[config.mk]
export PLATFORM = ihp-sg13g2
export DESIGN_NAME = sv_switch_debouncer
export DESIGN_NICKNAME = d
export VERILOG_FILES = /design/src/rtl/sv_switch_debouncer_pkg.sv /design/src/rtl/sv_debounce_channel.sv /design/src/rtl/sv_switch_debouncer.sv
export SDC_FILE = /design/constraint.sdc
export NUM_CORES = 1
export LEC_CHECK = 0
export ABC_AREA = 1
export BUFFER_PORTS_ARGS = -buffer_cell sg13g2_buf_2
export CAP_MARGIN = 5
export CORE_AREA = 20 20 141 144
export CTS_CLUSTER_SIZE = 5
export DETAILED_ROUTE_END_ITERATION = 8
export DIE_AREA = 0 0 161 164
export PLACE_DENSITY = 0.88
export SLEW_MARGIN = 20
export SYNTH_ARGS = -nofsm -noshare
export SYNTH_HDL_FRONTEND = slang
export SYNTH_HIERARCHICAL = 1
export SYNTH_SLANG_ARGS = --single-unit
[constraint.sdc]
create_clock -name clock -period 2.85 [get_ports clock]
set_input_delay 0 -clock clock [delete_from_list [all_inputs] [get_ports clock]]
set_output_delay 0 -clock clock [all_outputs]
set_load 0.01 [all_outputs]
[src/rtl/sv_switch_debouncer_pkg.sv]
// Shared types and constants for the switch debouncer.
package sv_switch_debouncer_pkg;

    // Per-channel debounce state; the MSB doubles as the debounced level.
    typedef enum logic [1:0] {
        STABLE_LOW  = 2'b00,
        RISING      = 2'b01,
        STABLE_HIGH = 2'b10,
        FALLING     = 2'b11
    } debounce_state_t;

    // Smallest hold count the channel counter can represent sensibly.
    localparam int MIN_DEBOUNCE_CYCLES = 2;

endpackage

[src/rtl/sv_debounce_channel.sv]
// One debounce channel: 2-FF synchronizer, four-state debounce FSM and a
// hold counter. The optional rise/fall strobes exist only when
// SV_SWITCH_DEBOUNCER_EDGE_EN is defined.
module sv_debounce_channel
    import sv_switch_debouncer_pkg::*;
#(
    parameter int DEBOUNCE_CYCLES = 1000000
) (
    input  logic clock,
    input  logic reset,
    input  logic raw_i,
`ifdef SV_SWITCH_DEBOUNCER_EDGE_EN
    output logic rise_o,
    output logic fall_o,
`endif
    output logic level_o
);

    localparam int              CNT_W    = $clog2(DEBOUNCE_CYCLES);
    localparam logic [CNT_W-1:0] CNT_LAST = CNT_W'(DEBOUNCE_CYCLES - 1);

    logic             r_q1;
    logic             r_q2;
    debounce_state_t  r_state;
    debounce_state_t  w_state_next;
    logic [CNT_W-1:0] r_count;
    logic [CNT_W-1:0] w_count_next;

    // Bring the asynchronous switch level into the clock domain.
    always_ff @(posedge clock or posedge reset) begin
        if (reset) begin
            r_q1 <= 1'b0;
            r_q2 <= 1'b0;
        end else begin
            r_q1 <= raw_i;
            r_q2 <= r_q1;
        end
    end

    // Debounce state and hold counter registers.
    always_ff @(posedge clock or posedge reset) begin
        if (reset) begin
            r_state <= STABLE_LOW;
            r_count <= '0;
        end else begin
            r_state <= w_state_next;
            r_count <= w_count_next;
        end
    end

    // Next state: any reversal of q2 mid-transition aborts; the counter
    // is left behind by the state exit at CNT_LAST, so it never wraps.
    always_comb begin
        w_state_next = r_state;
        w_count_next = r_count;
        case (r_state)
            STABLE_LOW: begin
                if (r_q2) begin
                    w_state_next = RISING;
                    w_count_next = '0;
                end
            end
            RISING: begin
                if (!r_q2) begin
                    w_state_next = STABLE_LOW;
                    w_count_next = '0;
                end else if (r_count == CNT_LAST) begin
                    w_state_next = STABLE_HIGH;
                end else begin
                    w_count_next = r_count + CNT_W'(1);
                end
            end
            STABLE_HIGH: begin
                if (!r_q2) begin
                    w_state_next = FALLING;
                    w_count_next = '0;
                end
            end
            FALLING: begin
                if (r_q2) begin
                    w_state_next = STABLE_HIGH;
                    w_count_next = '0;
                end else if (r_count == CNT_LAST) begin
                    w_state_next = STABLE_LOW;
                end else begin
                    w_count_next = r_count + CNT_W'(1);
                end
            end
            default: begin
                w_state_next = STABLE_LOW;
                w_count_next = '0;
            end
        endcase
    end

    // Debounced level comes from the state register only.
    assign level_o = (r_state == STABLE_HIGH) || (r_state == FALLING);

`ifdef SV_SWITCH_DEBOUNCER_EDGE_EN
    logic r_rise;
    logic r_fall;

    // Registered so the strobes line up with the level change.
    always_ff @(posedge clock or posedge reset) begin
        if (reset) begin
            r_rise <= 1'b0;
            r_fall <= 1'b0;
        end else begin
            r_rise <= (r_state == RISING)  && (w_state_next == STABLE_HIGH);
            r_fall <= (r_state == FALLING) && (w_state_next == STABLE_LOW);
        end
    end

    assign rise_o = r_rise;
    assign fall_o = r_fall;
`endif

endmodule

[src/rtl/sv_switch_debouncer.sv]
// Switch debouncer top: NUM_INPUTS independent channels feeding abcd_o plus
// a one-cycle changed_o strobe. Define SV_SWITCH_DEBOUNCER_EDGE_EN to add the
// per-channel rise_o/fall_o strobes.
module sv_switch_debouncer
    import sv_switch_debouncer_pkg::*;
#(
    parameter int NUM_INPUTS      = 4,
    parameter int DEBOUNCE_CYCLES = 1000000
) (
    input  logic                  clock,
    input  logic                  reset,
    input  logic [NUM_INPUTS-1:0] raw_i,
`ifdef SV_SWITCH_DEBOUNCER_EDGE_EN
    output logic [NUM_INPUTS-1:0] rise_o,
    output logic [NUM_INPUTS-1:0] fall_o,
`endif
    output logic [NUM_INPUTS-1:0] abcd_o,
    output logic                  changed_o
);

    if (DEBOUNCE_CYCLES < MIN_DEBOUNCE_CYCLES) begin : g_bad_cycles
        $error("sv_switch_debouncer: DEBOUNCE_CYCLES must be at least 2");
    end

    logic [NUM_INPUTS-1:0] r_prev;

    for (genvar g = 0; g < NUM_INPUTS; g++) begin : g_chan
        sv_debounce_channel #(
            .DEBOUNCE_CYCLES (DEBOUNCE_CYCLES)
        ) u_chan (
            .clock   (clock),
            .reset   (reset),
            .raw_i   (raw_i[g]),
`ifdef SV_SWITCH_DEBOUNCER_EDGE_EN
            .rise_o  (rise_o[g]),
            .fall_o  (fall_o[g]),
`endif
            .level_o (abcd_o[g])
        );
    end

    // Previous debounced vector; reset together with the channels so that
    // neither reset assertion nor release produces a change strobe.
    always_ff @(posedge clock or posedge reset) begin
        if (reset) begin
            r_prev <= '0;
        end else begin
            r_prev <= abcd_o;
        end
    end

    assign changed_o = (abcd_o != r_prev);

endmodule

# ---- After elaboration in Yosys (flattened, before gate mapping)
# Index checks and enable logic that the tools add are counted.
dict set report classes {
  n_eq_ne 33
  n_reduce_logical 16
  shifts 0
  bitwise 0
  mux 52
  div_mod_pow 0
  n_mul 0
  magnitude_cmp 0
  add_sub_neg 4
}
# cell n
set ops {}
lappend ops {{20-bit two-way mux} 20}
lappend ops {{20-bit case mux with 4 select lines} 4}
lappend ops {{20-bit by 1-bit adder with 20-bit output, second input constant} 4}
lappend ops {{20-bit == test, second input constant} 4}
lappend ops {{2-bit two-way mux} 24}
lappend ops {{2-bit case mux with 4 select lines} 4}
lappend ops {{2-bit == test, second input constant} 8}
lappend ops {{4-bit AND reduction} 4}
lappend ops {{3-bit by 1-bit inequality test with 1-bit output, second input constant} 4}
lappend ops {{3-bit inequality test, second input constant} 4}
lappend ops {{2-bit by 1-bit == test with 1-bit output, second input constant} 4}
lappend ops {{2-bit zero test} 4}
lappend ops {{2-bit by 1-bit inequality test with 1-bit output, second input constant} 4}
lappend ops {{2-bit inequality test, second input constant} 4}
lappend ops {{2-bit AND reduction} 4}
lappend ops {{1-bit logical OR} 4}
lappend ops {{4-bit inequality test} 1}
dict set report totals {
  reg_bits 100
  elab_cells 122
  memories 0
  in_bits 6
  latch_bits 0
  ramBits 0
  out_inout_bits 5
  mem_bits_ro 0
}

# ---- Longest topological paths before layout
dict set report logic_depth {
  depth_word 4
  ltp_mapped 13
  mapped_depth_nobuf 13
}

# ---- Cells and area by module
# Netlist, hierarchy kept.
# module area_per_inst_um2 n_inst seq_area_each_um2 cells_each
set by_module_without_submodules {}
lappend by_module_without_submodules {{sv_debounce_channel (g_chan[0].u_chan ...)} 2293.4 2 1175.7 156}
lappend by_module_without_submodules {{sv_debounce_channel (g_chan[1].u_chan)} 2300.6 1 1175.7 157}
lappend by_module_without_submodules {{sv_debounce_channel (g_chan[3].u_chan)} 2269.8 1 1175.7 153}
lappend by_module_without_submodules {sv_switch_debouncer 281.2 1 196.0 12}

# ---- Worst setup path before layout
# OpenSTA, ideal clock, no wires.
dict set report synth_timing {
  kind {reg2reg}
  from {register g_chan[0].u_chan.r_count[0]}
  to {register g_chan[0].u_chan.r_count[19]}
  required_time_ns 2.731
  synth_period_minus_slack_ns 1.494
  arrival_ns 1.375
  path_buffers 0
  slack_ns 1.356
  path_stages_with_launch 14
  setup_ns 0.119
  path_cell_list {dfrbpq_1 > nand2_2 > nor3_2 > nand4_1 > nor3_2 > nand3_1 > nor3_2 > nand3_1 > nor2_1 > nand3_1 > nand2_1 > nand2_1 > nand2_1 > nand2_1}
}
dict set report synth_via {
  elab_chain_len 4
  elab_cells_between_ends 6
  classes_between {1 x add/sub; 1 x eq/ne; 4 x mux}
}
# element line_no
set synth_rtl {}
lappend synth_rtl {{start, declared} sv_debounce_channel.sv:26} ;# logic [CNT_W-1:0] r_count;
lappend synth_rtl {{start signal, assigned} sv_debounce_channel.sv:47} ;# r_count <= w_count_next;
lappend synth_rtl {{20-bit by 1-bit adder with 20-bit output or 20-bit == test (tied branches)} -}
lappend synth_rtl {{20-bit two-way mux *} {sv_debounce_channel.sv:67, sv_debounce_channel.sv:83}}
lappend synth_rtl {{20-bit two-way mux, on equally long branches} {sv_debounce_channel.sv:80, sv_debounce_channel.sv:64}}
lappend synth_rtl {{20-bit case mux with 4 select lines *} sv_debounce_channel.sv:56} ;# case (r_state)
# Every way passes the cells marked *; elsewhere a longest branch is shown, timed or not.
# A chain may end at the register's enable or synchronous reset.

# ---- Worst setup path in the final report
dict set report layout_timing {
  from {register g_chan[3].u_chan.r_count[0]}
  to {register g_chan[3].u_chan.r_count[19]}
}
dict set report layout_via {
  elab_chain_len 4
  elab_cells_between_ends 6
  classes_between {1 x add/sub; 1 x eq/ne; 4 x mux}
}
# element line_no
set layout_rtl {}
lappend layout_rtl {{start, declared} sv_debounce_channel.sv:26}
lappend layout_rtl {{start signal, assigned} sv_debounce_channel.sv:47}
lappend layout_rtl {{20-bit by 1-bit adder with 20-bit output or 20-bit == test (tied branches)} -}
lappend layout_rtl {{20-bit two-way mux *} {sv_debounce_channel.sv:67, sv_debounce_channel.sv:83}}
lappend layout_rtl {{20-bit two-way mux, on equally long branches} {sv_debounce_channel.sv:80, sv_debounce_channel.sv:64}}
lappend layout_rtl {{20-bit case mux with 4 select lines *} sv_debounce_channel.sv:56}
# Marked as above.

==> impl_metrics.py <==
metrics = {
    "run_status": {
        "status": "complete, but fails checks",
        "violations": "max-fanout violations",
    },
    "global_routing": {
        "overflow": 0,
        "grt_pass1_vias": 4185,
        "antenna_found_initial": 0,
        "grt_pass1_wl_um": 24210,
        "gr-usage-all-layers_pct": 7.664,
        "grt_max_degree": 17,
    },
    "worst_setup_path": {
        "critPathArrivalTime_ns": 2.07,
        "cp-end-kind": "flip-flop",
        "crit_path_end": "g_chan[3].u_chan/r_count[19]",
        "timing.rr.start": "g_chan[3].u_chan/r_count[0]",
        "r2r_end": "g_chan[3].u_chan/r_count[19]",
        "start_kind": "flip-flop",
        "r2r_cells": 10,
        "crit_fanout": 4,
        "crit_type": "flip-flop to flip-flop",
        "r2r_setup_slack_ns": 1.0,
        "crit_path_start": "g_chan[3].u_chan/r_count[0]",
        "required_ns": 3.06,
    },
    "timing": {
        "fin_crit_sh_pct": 65.08,
        "fin_tns_setup_ns": 0,
        "worst_pin_slew_ns": 0.5161,
        "finalHoldViolations": 0,
        "final-setup-viol-count": 0,
        "drv_fanout": 1,
        "clock.fmax_mhz": 539.1,
        "slew_headroom_pct": 79.42,
        "skew_ns": 0.004972,
        "fin_crit_ns": 1.855,
        "drv_slew": 0,
        "grt_setup_unrepaired": "false",
        "fin_ws_ns": 0.9951,
    },
    "final_layout": {
        "fill_cells": 659,
        "num-nets-final": 690,
        "final_cell_mix": "inv_1 (131), dfrbpq_1 (100), nand2_1 (93), o21ai_1 (93), nand3_1 (77)",
        "layout-drive-gt1-share_pct": 8.646,
        "multi_input_area_um2": 3698,
        "postLayoutCoreUtil_pct": 69.55,
        "finalNonFillerCells": 694,
        "seq_area_um2": 4899,
        "final_common_cell": "inv_1",
        "antenna_cells": 0,
        "areaGrowthSynthToFinish_pct": 7.381,
    },
    "power_and_ir_drop": {
        "pwr-share-comb_pct": 2.7,
        "intPower_mw": 2.367,
        "cellPowerDensity_nw_per_um2": 273.2,
        "p_leak_nw": 333.6,
        "switchingPower_mw": 0.4024,
        "seqPwrFrac_pct": 69.2,
        "p_clk_share_pct": 28.0,
        "power_mw": 2.769,
        "switching_share_pct": 14.53,
        "vdd_drop_max_mv": 3.749,
    },
    "cts": {
        "root_buffer": "buf_4",
        "cts_resized": 0,
        "clk_pin_slew_worst_paths_ns": 0.04,
        "htreeDepth": 4,
        "cts_buffer_depth": 2,
        "clk_latency_ns": 0.34,
        "cts_buffers": 17,
        "cts_tree": "done",
        "cts_sinks": 100,
    },
    "detailed_routing": {
        "first_pass_iters": 4,
        "wl_per_cell_um": 20.64,
        "drc": 0,
        "vias": 4444,
        "routed_via_density": 6.403,
        "drt_iter0_markers": 263,
        "routed_wl_um": 14330,
        "antenna_left": 0,
    },
    "synth": {
        "yosysSeqAreaShare_pct": 51.90,
        "yosys_warnings": 7,
        "syn_area_per_cell_um2": 14.89,
        "synthesis.area_um2": 9439,
        "syn_inst": 634,
        "ys_seq_elements": 100,
        "syn_nets": 640,
        "ys_types": 21,
    },
    "floorplan": {
        "die_w_um": 161,
        "rows": 32,
        "die_h_um": 164,
        "core_area_um2": 14570,
        "nWellTaps": 0,
        "start_util_pct": 64.77,
        "io-pin-count": 11,
        "die_area_um2": 26400,
    },
    "placed_design": {
        "dp_worst_setup_slack_ns": 1.079,
        "gp_congestion": 0.4750,
        "port_buffers": 10,
        "dp_hpwl_um": 10810,
        "dp_cells": 660,
    },
    "hold_path": {
        "hp-class": "primary input to flip-flop",
    },
    "flow_run": {
        "max-cap-violations": 0,
    },
}
routing by layer:
layer / global-route usage (%) / wire length (um) / vias to the layer above / share of wire (%)
Metal1: - / - / 2265 / -
Metal2: 22.01 / 8094 / 2004 / 56
Metal3: 10.10 / 5468 / 172 / 38
Metal4: 0.1938 / 744 / 3 / 5.2
Metal5: 0 / 19 / - / 0.13
critical path, cell delays in order (launching register included):
cell	delay, ns
dfrbpq_1	0.23
nand2_2	0.10
nor3_2	0.10
nand4_1	0.24
nor3_2	0.15
nand4_1	0.23
nor3_2	0.14
nand4_1	0.24
nor3_1	0.15
nand3_1	0.10
nand2_1	0.06
logic make-up (layout without fill, tap and decap cells):
logic type,count (synthesis),count (layout),share of synthesized area [%]
AND/OR/NAND/NOR,270,270,25.59
buffers and inverters,139,199,8.920
AO/OA/AOI/OAI,101,101,9.746
flip-flops,100,100,51.90
XOR/XNOR,20,20,3.076
multiplexers,4,4,0.7689
per-stage QoR:
stage,instance area (um^2),hold WS [ns]
final,10140,0.1218
after global routing,10140,0.09711
after CTS,10140,0.1063
after detailed placement,9596,0.09163
after global placement,9596,0.09108
after floorplan,9439,0.03223
what timing repair did:
action                                 4_1_cts  5_1_grt
setup buffers                                0        0
hold buffers                                 5        0
endpoints found under the hold margin        8        0
area by class of cell:
| type | instances | share of cell area (%) |
|---|---|---|
| clock buffer | 17 | 3.867 |
| timing repair buffer | 44 | 3.777 |
| inverter | 126 | 6.892 |
| sequential | 100 | 48.34 |
| clock inverter | 12 | 0.6445 |
| multi-input combinational | 395 | 36.48 |
flip-flops by register name, summed over array words and instances, names as in the netlist:
register               flops
g_chan.u_chan/r_q2         4
r_prev                     4
g_chan.u_chan/r_q1         4
g_chan.u_chan/r_state      8
g_chan.u_chan/r_count     80
power groups by stage:
stage	combinational [mW]	clock, mW	sequential (mW)
final	0.0760	0.776	1.92
after global placement	0.0672	0	1.94
after CTS	0.0756	0.793	1.92
after detailed placement	0.0705	0	1.94
after floorplan	0.0522	0	1.94
after global routing	0.0835	0.835	1.92
how the worst min path moves through the flow:
stage                  start  cells after the start  slack [ns]                     to
global placement    raw_i[2]                      1        0.09  g_chan[2].u_chan/r_q1
CTS                 raw_i[1]                      2        0.11  g_chan[1].u_chan/r_q1
finish              raw_i[3]                      2        0.12  g_chan[3].u_chan/r_q1
floorplan           raw_i[0]                      0        0.03  g_chan[0].u_chan/r_q1
detailed placement  raw_i[3]                      1        0.09  g_chan[3].u_chan/r_q1
global route        raw_i[0]                      2         0.1  g_chan[0].u_chan/r_q1
cell usage after synthesis (all sizes together):
library cell | n | area (um^2)
nor2 | 38 | 286.7
nand3 | 77 | 698.5
a22oi | 2 | 21.70
buf | 13 | 143.3
nand2b | 1 | 9.072
dfrbpq | 100 | 4899
nand2 | 98 | 729.4
inv | 126 | 698.5
a21oi | 6 | 54.43
nand4 | 20 | 217.7
nor3 | 27 | 375.6
mux2 | 4 | 72.58
xnor2 | 12 | 174.2
o21ai | 93 | 843.7
xor2 | 8 | 116.1
nor4 | 9 | 97.98
Note: power is estimated with default switching activity, not from simulation.
